[src/rtl/pdn_rail_sequencer.sv]
// Power rail sequencer: ramps rails up in index order with power-good and settle
// handshakes, ramps down in reverse, and latches a fault on timeout or power-good loss.
module pdn_rail_sequencer #(
    parameter int unsigned NUM_RAILS = 8,
    parameter int unsigned TMR_W     = 16,
    parameter int unsigned IDX_W     = $clog2(NUM_RAILS)
) (
    input  logic                 clk,
    input  logic                 rst,
    input  logic                 pwr_on_req,
    input  logic                 fault_clr,
    input  logic [NUM_RAILS-1:0] rail_pg,
    input  logic [TMR_W-1:0]     settle_cycles,
    input  logic [TMR_W-1:0]     timeout_cycles,
    output logic [NUM_RAILS-1:0] rail_en,
    output logic                 all_good,
    output logic                 busy,
    output logic                 fault,
    output logic [IDX_W-1:0]     fault_rail
);

    localparam logic [IDX_W-1:0] LAST_IDX = IDX_W'(NUM_RAILS - 1);
    localparam logic [TMR_W-1:0] TMR_MAX  = {TMR_W{1'b1}};

    typedef enum logic [2:0] {
        ST_OFF    = 3'd0,
        ST_UP     = 3'd1,
        ST_SETTLE = 3'd2,
        ST_ON     = 3'd3,
        ST_DOWN   = 3'd4,
        ST_FAULT  = 3'd5
    } state_t;

    state_t                 state, state_nxt;
    logic [IDX_W-1:0]       idx, idx_nxt;
    logic [TMR_W-1:0]       timer, timer_nxt, timer_inc;
    logic [NUM_RAILS-1:0]   rail_en_nxt;
    logic [IDX_W-1:0]       fault_rail_nxt;
    logic                   all_good_nxt, busy_nxt, fault_nxt;
    logic                   supervised, loss;
    logic [IDX_W-1:0]       loss_rail;

    assign timer_inc  = (timer == TMR_MAX) ? timer : timer + TMR_W'(1);
    assign supervised = (state == ST_UP) || (state == ST_SETTLE) || (state == ST_ON);

    // Lowest confirmed rail whose power-good has dropped.
    always_comb begin
        loss      = 1'b0;
        loss_rail = '0;
        for (int j = int'(NUM_RAILS) - 1; j >= 0; j--) begin
            if (supervised && !rail_pg[j] &&
                ((IDX_W'(j) < idx) || ((IDX_W'(j) == idx) && (state != ST_UP)))) begin
                loss      = 1'b1;
                loss_rail = IDX_W'(j);
            end
        end
    end

    always_comb begin
        state_nxt      = state;
        idx_nxt        = idx;
        timer_nxt      = timer;
        rail_en_nxt    = rail_en;
        fault_rail_nxt = fault_rail;

        if (loss) begin
            state_nxt      = ST_FAULT;
            rail_en_nxt    = '0;
            fault_rail_nxt = loss_rail;
        end else begin
            case (state)
                ST_OFF: begin
                    if (pwr_on_req) begin
                        state_nxt   = ST_UP;
                        idx_nxt     = '0;
                        timer_nxt   = '0;
                        rail_en_nxt = NUM_RAILS'(1);
                    end
                end
                ST_UP: begin
                    if (!pwr_on_req) begin
                        state_nxt        = ST_DOWN;
                        timer_nxt        = '0;
                        rail_en_nxt[idx] = 1'b0;
                    end else if (rail_pg[idx]) begin
                        state_nxt = ST_SETTLE;
                        timer_nxt = '0;
                    end else if (timer >= timeout_cycles) begin
                        state_nxt      = ST_FAULT;
                        rail_en_nxt    = '0;
                        fault_rail_nxt = idx;
                    end else begin
                        timer_nxt = timer_inc;
                    end
                end
                ST_SETTLE: begin
                    if (!pwr_on_req) begin
                        state_nxt        = ST_DOWN;
                        timer_nxt        = '0;
                        rail_en_nxt[idx] = 1'b0;
                    end else if (timer == settle_cycles) begin
                        timer_nxt = '0;
                        if (idx == LAST_IDX) begin
                            state_nxt = ST_ON;
                        end else begin
                            state_nxt                       = ST_UP;
                            idx_nxt                         = idx + IDX_W'(1);
                            rail_en_nxt[idx + IDX_W'(1)]    = 1'b1;
                        end
                    end else begin
                        timer_nxt = timer_inc;
                    end
                end
                ST_ON: begin
                    if (!pwr_on_req) begin
                        state_nxt        = ST_DOWN;
                        timer_nxt        = '0;
                        rail_en_nxt[idx] = 1'b0;
                    end
                end
                ST_DOWN: begin
                    // A down-step timeout just moves on; rails are being removed anyway.
                    if (!rail_pg[idx] || (timer >= timeout_cycles)) begin
                        timer_nxt = '0;
                        if (idx == '0) begin
                            state_nxt = ST_OFF;
                        end else begin
                            idx_nxt                      = idx - IDX_W'(1);
                            rail_en_nxt[idx - IDX_W'(1)] = 1'b0;
                        end
                    end else begin
                        timer_nxt = timer_inc;
                    end
                end
                ST_FAULT: begin
                    rail_en_nxt = '0;
                    if (fault_clr && !pwr_on_req) begin
                        state_nxt      = ST_OFF;
                        idx_nxt        = '0;
                        timer_nxt      = '0;
                        fault_rail_nxt = '0;
                    end
                end
                default: begin
                    state_nxt      = ST_OFF;
                    idx_nxt        = '0;
                    timer_nxt      = '0;
                    rail_en_nxt    = '0;
                    fault_rail_nxt = '0;
                end
            endcase
        end

        all_good_nxt = (state_nxt == ST_ON);
        busy_nxt     = (state_nxt == ST_UP) || (state_nxt == ST_SETTLE) || (state_nxt == ST_DOWN);
        fault_nxt    = (state_nxt == ST_FAULT);
    end

    always_ff @(posedge clk or posedge rst) begin
        if (rst) begin
            state      <= ST_OFF;
            idx        <= '0;
            timer      <= '0;
            rail_en    <= '0;
            fault_rail <= '0;
            all_good   <= 1'b0;
            busy       <= 1'b0;
            fault      <= 1'b0;
        end else begin
            state      <= state_nxt;
            idx        <= idx_nxt;
            timer      <= timer_nxt;
            rail_en    <= rail_en_nxt;
            fault_rail <= fault_rail_nxt;
            all_good   <= all_good_nxt;
            busy       <= busy_nxt;
            fault      <= fault_nxt;
        end
    end

endmodule

[config.mk]
export PLATFORM = asap7
export DESIGN_NAME = pdn_rail_sequencer
export DESIGN_NICKNAME = d
export VERILOG_FILES = /design/src/rtl/pdn_rail_sequencer.sv
export SDC_FILE = /design/constraint.sdc
export NUM_CORES = 1
export LEC_CHECK = 0
export BUFFER_PORTS_ARGS = -buffer_cell BUFx2_ASAP7_75t_R
export CORE_UTILIZATION = 56
export CORNER = TC
export CTS_CLUSTER_DIAMETER = 20
export DETAILED_ROUTE_END_ITERATION = 8
export GPL_TIMING_DRIVEN = 0
export PLACE_DENSITY_LB_ADDON = 0.08
export SKIP_CTS_REPAIR_TIMING = 1
export SYNTH_ARGS = -nofsm -noshare
export SYNTH_HDL_FRONTEND = slang
export SYNTH_SLANG_ARGS = --single-unit
export TNS_END_PERCENT = 10
[constraint.sdc]
# times in ps, capacitances in fF
create_clock -name clk -period 550 [get_ports clk]
set_clock_uncertainty 10 [all_clocks]
set_input_delay 110 -clock clk [delete_from_list [all_inputs] [get_ports clk]]
set_output_delay 110 -clock clk [all_outputs]
set_load 2 [all_outputs]
==> reports/qor.tcl, run 1 <==
set qor(clock_tree.htree_level_count) 2
set qor(regToRegStartpoint) {timer[3]$_DFFE_PP0P_}
set qor(chipWidth_um) 11.54
set qor(grt_start_max_net_pins) 37
set qor(finalWeightedCongestion) 0.6065
set qor(detailedRoute.firstIterationViolations) 142
set qor(clkSinkCount) 36
set qor(timing.final.max_slew_violations) 0
set qor(dr_total_vias) 4209
set qor(detailroute.wirelength.m4_um) 85
set qor(stdcell_count) 578
set qor(p_per_area_nw_per_um2) 8795
set qor(drt_drc_violations_left) 0
set qor(worstSkewPairLatency_ps) 55
set qor(layout-area-overhead-vs-synth_pct) 17.58
set qor(worst_hold_path.endpoint) {fault_rail[0]$_DFFE_PP0P_}
set qor(design.portCount) 58
set qor(place_hpwl_um) 902.4
set qor(top_cell_type_s_share_of_synthesized_area_pct) 26.80
set qor(floorplan.rows) 35
set qor(totalNegativeSetupSlack_ps) 0
set qor(worst_hold_startpoint) {fault_rail[0]$_DFFE_PP0P_}
set qor(rr_endpoint) {timer[4]$_DFFE_PP0P_}
set qor(worst-endpoint-arrival_ps) 516
set qor(portBuffers) 57
set qor(m2_length_um) 383
set qor(netlist.top_cell.by_area) {DFFASRHQNx1_ASAP7_75t_R}
set qor(seq_area_frac_synth_pct) 26.80
set qor(cp_max_fanout) 10
set qor(clk_path_buf_depth) 2
set qor(relSlewSlack_pct) 67.64
set qor(worst-slew-pin-transition_ps) 103.6
set qor(power_frac_clock_pct) 10.5
set qor(p_leak_uw) 0.04487
set qor(holdCritPathClass) {reg -> reg}
set qor(period_minus_slack_ps) 470.6
set qor(final_nets) 551
set qor(reg2regPathDepth) 9
set qor(die_height_um) 11.54
set qor(tritoncts) {built}
set qor(portion_of_the_clock_cycle_consumed_by_the_worst_path_in_the_final_layout_pct) 85.56
set qor(cts_made_buffers) 5
set qor(wirelength_um) 1134
set qor(seq_power_share_pct) 14.8
set qor(maxCapViolations) 0
set qor(worst-setup-path-type) {reg -> reg}
set qor(clkSlewWorstSetupHoldPaths_ps) 38
set qor(m3WireLength_um) 619
set qor(synth.yosys.warnings) 1
set qor(detail-route-antenna-nets) 0
set qor(detail_routed_net_length_per_standard_cell_um) 1.962
set qor(first_pass_grt_wire_length_um) 1814
set qor(placeable_core_region_um2) 89.81
set qor(reg2reg_slack_ps) 79
set qor(power.switching_fraction_pct) 51.76
set qor(first_global_vias) 3987
set qor(placedCellCount) 568
set qor(ys_top_cells_by_area) {DFFASRHQNx1_ASAP7_75t_R, XNOR2x2_ASAP7_75t_R, NAND2x1_ASAP7_75t_R}
set qor(syn_avg_cell_area_um2) 0.1254
set qor(synth-async-reset-ratio_pct) 100.0
set qor(start_kind) {register}
set qor(fillerInstances) 517
set qor(power_switching_uw) 272.6
set qor(n_antenna_cell) 0
set qor(timing.hold.ws_ps) 44.74
set qor(yosys_register_bits) 36
set qor(clock-root-buffer) {BUFx2_ASAP7_75t_R}
set qor(syn_inst) 406
set qor(hold_depth) 1
set qor(post_route_cells_drive_above_1_share_pct) 37.80
set qor(comb_power_share_pct) 74.7
set qor(timing.fmax_ghz) 2.125
set qor(global_route.overflow_total) 0
set qor(intPower_uw) 254.0
set qor(synth_area_um2) 50.93
set qor(run_status) {complete, no violations}
set qor(end_kind) {register}
set qor(setup_viol) 0
set qor(unrepaired_setup_endpoints_after_global_routing) {false}
set qor(synth.most_common_cell) {INVx1_ASAP7_75t_R}
set qor(avgViaCountPerCell) 7.282
set qor(synth_top_cells_by_count) {INVx1_ASAP7_75t_R, DFFASRHQNx1_ASAP7_75t_R, NAND2x1_ASAP7_75t_R}
set qor(global_route.usage.total_pct) 10.36
set qor(initial_core_util_pct) 56.70
set qor(peakVddDrop_v) 0.002763
set qor(final_util_pct) 66.67
set qor(dr.pass1.iters) 4
set qor(synth_top_flop_cell) {DFFASRHQNx1_ASAP7_75t_R}
set qor(required_time_reported_for_the_critical_path_endpoint_ps) 596
set qor(fp.dieArea_um2) 133.1
set qor(yosys.cell_types.count) 35
set qor(hold_violations) 0
[kinds of logic after synthesis]
kind of cell               after synthesis  synth area share (%)
and+or+nand+nor                        156                 28.43
AOI/OAI and AO/OA                      114                 27.43
buffers and inverters                   67                 7.472
DFF                                     36                 26.80
xor gates and xnor gates                27                 8.503
adders and majority gates                5                 1.288
other                                    1               0.08589
[worst max-delay path by stage]
stage                              start              endpoint  cells past startpoint
floorplan                     rail_pg[6]    idx[1]$_DFFE_PP0P_                      9
global placement              rail_pg[6]    idx[1]$_DFFE_PP0P_                     10
detailed placement            rail_pg[6]    idx[1]$_DFFE_PP0P_                     10
CTS                 timer[3]$_DFFE_PP0P_  timer[4]$_DFFE_PP0P_                      9
global route        timer[3]$_DFFE_PP0P_  timer[4]$_DFFE_PP0P_                      9
finish              timer[3]$_DFFE_PP0P_  timer[4]$_DFFE_PP0P_                      9
[stage by stage]
step | cell area [um2] | worst slack [ps] | power, uW
global route | 59.88 | 71.73 | 544.9
finish | 59.88 | 79.43 | 526.6
global placement | 58.66 | 56.21 | 465.4
CTS | 59.53 | 84.94 | 522.1
detailed placement | 58.66 | 55.35 | 467.5
floorplan | 52.46 | 101.3 | 414.2
[worst max-delay path: stages, from the launching register on]
cell and delay (ps):
DFFASRHQNx1_ASAP7_75t_R 89, OR5x1_ASAP7_75t_R 70, OR4x1_ASAP7_75t_R 56, OR3x1_ASAP7_75t_R 48, OR4x1_ASAP7_75t_R 57, OR2x2_ASAP7_75t_R 37
NAND3x2_ASAP7_75t_R 24, BUFx6f_ASAP7_75t_R 26, OAI21x1_ASAP7_75t_R 11, OA211x2_ASAP7_75t_R 39
[power by group through the flow]
stage               Sequential (uW)  Clock [uW]  Combinational [uW]
floorplan                      78.7           0                 335
global route                   78.6        57.8                 409
detailed placement             80.1           0                 387
CTS                            78.0        55.9                 388
global placement               80.0           0                 385
finish                         77.9        55.3                 393
[metal layers]
layer / share of wire, % / global-route usage [%] / vias up
M4: 7.5 / 2.003 / 51
M2: 34 / 20.61 / 2289
M3: 55 / 24.22 / 242
M6: 0 / 0 / 0
M1: - / - / 1627
M5: 4.1 / 2.911 / 0
M7: 0 / 0 / -
[sequential cells by signal, summed over array words and instances (netlist names)]
signal,flops
all_good,1
timer,16
state,3
rail_en,8
busy,1
fault_rail,3
idx,3
fault,1
[layout by cell type, fill, tap and decap left out, types with 2 or more instances in the layout]
master	n
OR4x1_ASAP7_75t_R	17
AO32x1_ASAP7_75t_R	2
AOI221x1_ASAP7_75t_R	5
AO221x1_ASAP7_75t_R	14
BUFx6f_ASAP7_75t_R	3
AO22x1_ASAP7_75t_R	2
OR3x1_ASAP7_75t_R	26
AND2x2_ASAP7_75t_R	25
OA211x2_ASAP7_75t_R	16
AND4x1_ASAP7_75t_R	3
NOR2x1_ASAP7_75t_R	11
OAI22x1_ASAP7_75t_R	3
AOI21x1_ASAP7_75t_R	3
AND3x1_ASAP7_75t_R	19
AOI211x1_ASAP7_75t_R	3
TIEHIx1_ASAP7_75t_R	36
OAI21x1_ASAP7_75t_R	17
XNOR2x2_ASAP7_75t_R	27
MAJx2_ASAP7_75t_R	5
OA22x2_ASAP7_75t_R	3
INVx1_ASAP7_75t_R	42
OA21x2_ASAP7_75t_R	9
NAND2x1_ASAP7_75t_R	33
AO21x1_ASAP7_75t_R	29
BUFx10_ASAP7_75t_R	3
AND5x1_ASAP7_75t_R	2
OR5x1_ASAP7_75t_R	7
DFFASRHQNx1_ASAP7_75t_R	36
AOI22x1_ASAP7_75t_R	5
BUFx2_ASAP7_75t_R	85
OR2x2_ASAP7_75t_R	11
[final cells by class]
| class | instances | area (um2) | share of cell area (%) |
|---|---|---|---|
| clock inverters | 1 | 0.1021 | 0.1704 |
| flip-flops and latches | 36 | 13.65 | 22.79 |
| repair buffers | 59 | 4.505 | 7.524 |
| well taps | 70 | 2.041 | 3.409 |
| clock buffers | 7 | 0.7727 | 1.290 |
| plain buffers | 25 | 1.968 | 3.287 |
| multi-input cells | 302 | 33.43 | 55.83 |
| inverters | 42 | 1.837 | 3.068 |
| tie cells | 36 | 1.575 | 2.630 |
Note: power is estimated with default switching activity, not from simulation.
==> inputs of run 2 (changes only) <==
CORE_MARGIN = 1   (was default)
CORE_UTILIZATION = 50   (was 56)
==> run 2 against run 1 <==
Effect of this change:
- wire length grew 0.79%
- non-clock buffer count is the same
- worst setup slack gained 1.7 ps
- final cell count grew 0.69%
- maximum frequency grew 0.36%
- design area grew 0.15%
- largest cell class unchanged
- hold slack gained 1.1 ps
- sequential power is essentially flat
- clock power shrank 11%
- critical path depth grew 1
- global-route usage shrank 0.80 points
==> reports/qor.tcl, run 2 (synthesis results as in run 1) <==
set qor(comb_power_share_pct) 75.5
set qor(hold_violations) 0
set qor(detailedRoute.firstIterationViolations) 67
set qor(fillerInstances) 608
set qor(portion_of_the_clock_cycle_consumed_by_the_worst_path_in_the_final_layout_pct) 85.26
set qor(dr.pass1.iters) 4
set qor(m3WireLength_um) 613
set qor(clock_tree.htree_level_count) 2
set qor(p_leak_uw) 0.04479
set qor(instance_area_after_placement_um2) 59.18
set qor(clkSinkCount) 36
set qor(global_route.overflow_total) 0
set qor(first_pass_grt_wire_length_um) 1830
set qor(m2_length_um) 403
set qor(placeable_core_region_um2) 100.3
set qor(run_status) {complete, no violations}
set qor(relSlewSlack_pct) 70.84
set qor(p_per_area_nw_per_um2) 8665
set qor(timing.fmax_ghz) 2.133
set qor(required_time_reported_for_the_critical_path_endpoint_ps) 581
set qor(fp.dieArea_um2) 146.2
set qor(clk_path_buf_depth) 2
set qor(n_antenna_cell) 0
set qor(seq_power_share_pct) 15.1
set qor(worst-slew-pin-transition_ps) 93.30
set qor(detailroute.wirelength.m4_um) 82
set qor(most-common-layout-cells) {BUFx2_ASAP7_75t_R, INVx1_ASAP7_75t_R, DFFASRHQNx1_ASAP7_75t_R, TIEHIx1_ASAP7_75t_R, NAND2x1_ASAP7_75t_R}
set qor(biggestRegsByFlops) {timer: 16 flops, rail_en: 8 flops}
set qor(post_route_cells_drive_above_1_share_pct) 37.80
set qor(avgViaCountPerCell) 7.146
set qor(chipWidth_um) 12.09
set qor(period_minus_slack_ps) 468.9
set qor(drt_drc_violations_left) 0
set qor(global_route.usage.total_pct) 9.565
set qor(tritoncts) {built}
set qor(layout_commonest_cell) {BUFx2_ASAP7_75t_R}
set qor(final_area_um2) 59.97
set qor(peakVddDrop_v) 0.002815
set qor(worst-endpoint-arrival_ps) 500
set qor(clock-root-buffer) {BUFx2_ASAP7_75t_R}
set qor(power_frac_clock_pct) 9.5
set qor(initial_core_util_pct) 50.76
set qor(place_hpwl_um) 933.9
set qor(detail-route-antenna-nets) 0
set qor(totalNegativeSetupSlack_ps) 0
set qor(timing.final.max_slew_violations) 0
set qor(holdCritPathClass) {reg -> reg}
set qor(multi_input_comb_area_um2) 33.43
set qor(power.switching_fraction_pct) 51.75
set qor(design.portCount) 58
set qor(dr_total_vias) 4159
set qor(maxCapViolations) 0
set qor(detail_routed_net_length_per_standard_cell_um) 1.964
set qor(cts_made_buffers) 5
set qor(portBuffers) 57
set qor(power_switching_uw) 268.9
set qor(ff_latch_area_um2) 13.65
set qor(wirelength_um) 1143
set qor(layout-area-overhead-vs-synth_pct) 17.75
set qor(die_height_um) 12.09
set qor(start_kind) {register}
set qor(end_kind) {register}
set qor(max_flop_register) {timer}
set qor(cp_max_fanout) 10
set qor(largest_reg_flops) 16
set qor(worstSkewPairLatency_ps) 54
set qor(finalWeightedCongestion) 0.6075
set qor(unrepaired_setup_endpoints_after_global_routing) {false}
set qor(first_global_vias) 3871
set qor(setup_viol) 0
set qor(final_nets) 551
set qor(clkSlewWorstSetupHoldPaths_ps) 36
set qor(worst-setup-path-type) {reg -> reg}
set qor(grt_start_max_net_pins) 16
set qor(intPower_uw) 250.7
set qor(floorplan.rows) 37
[run 2: metrics by stage]
stage	setup slack, ps	util (%)	power [uW]	hold WS [ps]	std cells
after detailed placement	52.25	58.98	469.7	47.46	574
after global placement	54.33	58.57	466.8	46.61	572
after global routing	74.75	59.76	542.0	47.93	582
after floorplan	101.3	-	414.2	45.20	441
final	81.09	59.76	519.6	45.88	582
after CTS	85.49	59.76	519.9	46.02	582
[run 2: final timing paths]
kind	start	endpoint	slack, ps	cells past startpoint
setup / recovery	idx[2]$_DFFE_PP0P_	idx[1]$_DFFE_PP0P_	81	10
hold / removal	fault_rail[0]$_DFFE_PP0P_	fault_rail[0]$_DFFE_PP0P_	46	1
setup reg to reg	idx[2]$_DFFE_PP0P_	idx[1]$_DFFE_PP0P_	81	10
hold reg to reg	fault_rail[0]$_DFFE_PP0P_	fault_rail[0]$_DFFE_PP0P_	46	1
max in group asynchronous	rst	timer[3]$_DFFE_PP0P_	372	4
min in group asynchronous	rst	fault$_DFF_PP0_	57	2
[run 2: layout make-up]
type,instances,share of cell area [%]
tie cells,36,2.626
flip-flops and latches,36,22.76
clock buffers,7,1.191
inverters,42,3.063
repair buffers,59,7.610
plain buffers,25,3.282
well taps,74,3.598
multi-input cells,302,55.75
clock inverters,1,0.1216
[run 2: metal layers]
| metal | GRT usage [%] | vias to the layer above | part of all wire (%) |
|---|---|---|---|
| M1 | - | 1627 | - |
| M2 | 19.78 | 2267 | 35 |
| M3 | 21.19 | 213 | 54 |
| M4 | 2.297 | 52 | 7.2 |
| M5 | 3.046 | 0 | 3.8 |
| M6 | 0 | 0 | 0 |
| M7 | 0 | - | 0 |
[run 2: critical path, stage by stage (launching register included)]
cell and delay, ps:
DFFASRHQNx1_ASAP7_75t_R 62, BUFx2_ASAP7_75t_R 35, OR3x1_ASAP7_75t_R 41, OR4x1_ASAP7_75t_R 39, OA211x2_ASAP7_75t_R 39, OA211x2_ASAP7_75t_R 48
NAND2x1_ASAP7_75t_R 51, OR4x1_ASAP7_75t_R 32, BUFx2_ASAP7_75t_R 31, OA222x2_ASAP7_75t_R 37, AND3x1_ASAP7_75t_R 26
[run 2: power by group through the flow]
stage / combinational, uW / clock (uW) / sequential [uW]
2_1_floorplan: 335 / 0 / 78.7
3_3_place_gp: 387 / 0 / 80.1
3_5_place_dp: 389 / 0 / 80.3
4_1_cts: 391 / 50.8 / 78.3
5_1_grt: 410 / 52.8 / 79.0
6_report: 392 / 49.1 / 78.2
==> inputs of run 3 (changes only) <==
clock period = 440 ps   (was 550 ps; I/O delays follow)
==> run 3 against run 2 <==
Effect of this change:
- sequential share of layout area decreased by 0.73 points
- maximum frequency is 8.6% higher
- worst setup slack worse by 73 ps
- count of clock-buffer cells in the layout unchanged
- via count up 2.4%
- utilization grew 2.0 points
- final cell count rose by 3.1%
- global-route usage unchanged
- combinational power is 34% higher
- register-to-register slack worse by 73 ps
- critical path depth down 1
- largest power group unchanged
==> reports/qor.tcl, run 3 (synthesis results as in run 1) <==
set qor(unrepaired_setup_endpoints_after_global_routing) {false}
set qor(cp_max_fanout) 10
set qor(portBuffers) 57
set qor(holdCritPathClass) {in -> async}
set qor(global_route.overflow_total) 0
set qor(period_minus_slack_ps) 431.7
set qor(tritoncts) {built}
set qor(p_leak_uw) 0.04863
set qor(run_status) {complete, no violations}
set qor(finalWeightedCongestion) 0.6075
set qor(end_kind) {register}
set qor(dr_total_vias) 4257
set qor(die_height_um) 12.09
set qor(p_per_area_nw_per_um2) 11020
set qor(first_global_vias) 3871
set qor(design.portCount) 58
set qor(worst-setup-path-type) {reg -> reg}
set qor(avgViaCountPerCell) 7.095
set qor(worst-endpoint-arrival_ps) 475
set qor(first_pass_grt_wire_length_um) 1830
set qor(final_util_pct) 61.74
set qor(worst-slew-pin-transition_ps) 85.14
set qor(timing.fmax_ghz) 2.317
set qor(detail_routed_net_length_per_standard_cell_um) 1.933
set qor(biggestRegsByFlops) {timer: 16 flops, rail_en: 8 flops}
set qor(global_route.usage.total_pct) 9.565
set qor(floorplan.rows) 37
set qor(clock_tree.htree_level_count) 2
set qor(largest_reg_flops) 16
set qor(peakVddDrop_v) 0.003888
set qor(setup_viol) 0
set qor(grt_start_max_net_pins) 16
set qor(initial_core_util_pct) 50.76
set qor(clkSlewWorstSetupHoldPaths_ps) 35
set qor(detail-route-antenna-nets) 0
set qor(totalNegativeSetupSlack_ps) 0
set qor(relSlewSlack_pct) 73.39
set qor(max_flop_register) {timer}
set qor(clk_path_buf_depth) 2
set qor(clkSinkCount) 36
set qor(most-common-layout-cells) {BUFx2_ASAP7_75t_R, INVx1_ASAP7_75t_R, DFFASRHQNx1_ASAP7_75t_R, TIEHIx1_ASAP7_75t_R, NAND2x1_ASAP7_75t_R}
set qor(worstSkewPairLatency_ps) 54
set qor(timing.final.max_slew_violations) 0
set qor(required_time_reported_for_the_critical_path_endpoint_ps) 483
set qor(layout_commonest_cell) {BUFx2_ASAP7_75t_R}
set qor(instance_area_after_placement_um2) 59.18
set qor(fp.dieArea_um2) 146.2
set qor(maxCapViolations) 0
set qor(n_antenna_cell) 0
set qor(start_kind) {register}
set qor(place_hpwl_um) 933.9
set qor(portion_of_the_clock_cycle_consumed_by_the_worst_path_in_the_final_layout_pct) 98.11
set qor(clock-root-buffer) {BUFx2_ASAP7_75t_R}
set qor(hold_violations) 0
set qor(reg2regPathDepth) 9
set qor(fillerInstances) 612
set qor(dr.pass1.iters) 4
set qor(detailedRoute.firstIterationViolations) 60
set qor(drt_drc_violations_left) 0
set qor(layout-area-overhead-vs-synth_pct) 21.64
set qor(post_route_cells_drive_above_1_share_pct) 41.44
set qor(placeable_core_region_um2) 100.3
set qor(cts_made_buffers) 5
set qor(final_nets) 569
set qor(final_area_um2) 61.95
set qor(chipWidth_um) 12.09
set qor(wirelength_um) 1160
## run 3: cell type report
| type | count | area, um2 | area share [%] |
|---|---|---|---|
| Tie cell | 36 | 1.575 | 2.542 |
| Timing Repair Buffer | 77 | 6.138 | 9.908 |
| Multi-Input combinational cell | 302 | 33.80 | 54.55 |
| Inverter | 42 | 1.837 | 2.965 |
| Buffer | 25 | 2.012 | 3.248 |
| Clock inverter | 1 | 0.07290 | 0.1177 |
| Sequential cell | 36 | 13.65 | 22.03 |
| Clock buffer | 7 | 0.7144 | 1.153 |
| Tap cell | 74 | 2.158 | 3.483 |
## run 3: final timing paths
path | start | endpoint | slack (ps)
worst max-delay path | timer[3]$_DFFE_PP0P_ | timer[1]$_DFFE_PP0P_ | 8
worst min-delay path | rst | fault$_DFF_PP0_ | 34
worst max register to register | timer[3]$_DFFE_PP0P_ | timer[1]$_DFFE_PP0P_ | 8
worst min register to register | rail_en[0]$_DFFE_PP0P_ | rail_en[0]$_DFFE_PP0P_ | 46
max in group asynchronous | rst | timer[4]$_DFFE_PP0P_ | 285
min in group clk | rail_en[0]$_DFFE_PP0P_ | rail_en[0]$_DFFE_PP0P_ | 46
## run 3: routing by layer
layer	global-route usage, %	wire length [um]
M7	0	0
M6	0	0
M5	3.046	45
M4	2.297	90
M3	21.19	625
M2	19.78	398
## run 3: worst max-delay path, stage by stage, from the launching register on
cell and delay [ps]:
DFFASRHQNx1_ASAP7_75t_R 87, OR5x1_ASAP7_75t_R 67, OR4x1_ASAP7_75t_R 49, OR3x2_ASAP7_75t_R 43
OR4x1_ASAP7_75t_R 41, OR2x2_ASAP7_75t_R 33, NAND3x2_ASAP7_75t_R 24, BUFx6f_ASAP7_75t_R 26
OAI21x1_ASAP7_75t_R 10, OA211x2_ASAP7_75t_R 38
## run 3: report_power, final
part	switching (uW)	leakage (uW)	internal, uW
clock	33.7	0.000895	27.7
combinational	300	0.0424	223
sequential	9.22	0.00535	88.3
## run 3: through the flow
step / std cells / total power (uW) / hold slack [ps] / setup WS, ps
final: 600 / 682.6 / 34.47 / 8.320
after global routing: 600 / 711.6 / 30.79 / 1.956
after CTS: 582 / 649.8 / 32.98 / -24.51
after detailed placement: 574 / 587.1 / 47.46 / -35.75
after global placement: 572 / 583.5 / 46.61 / -33.67
after floorplan: 441 / 517.7 / 45.20 / 3.014
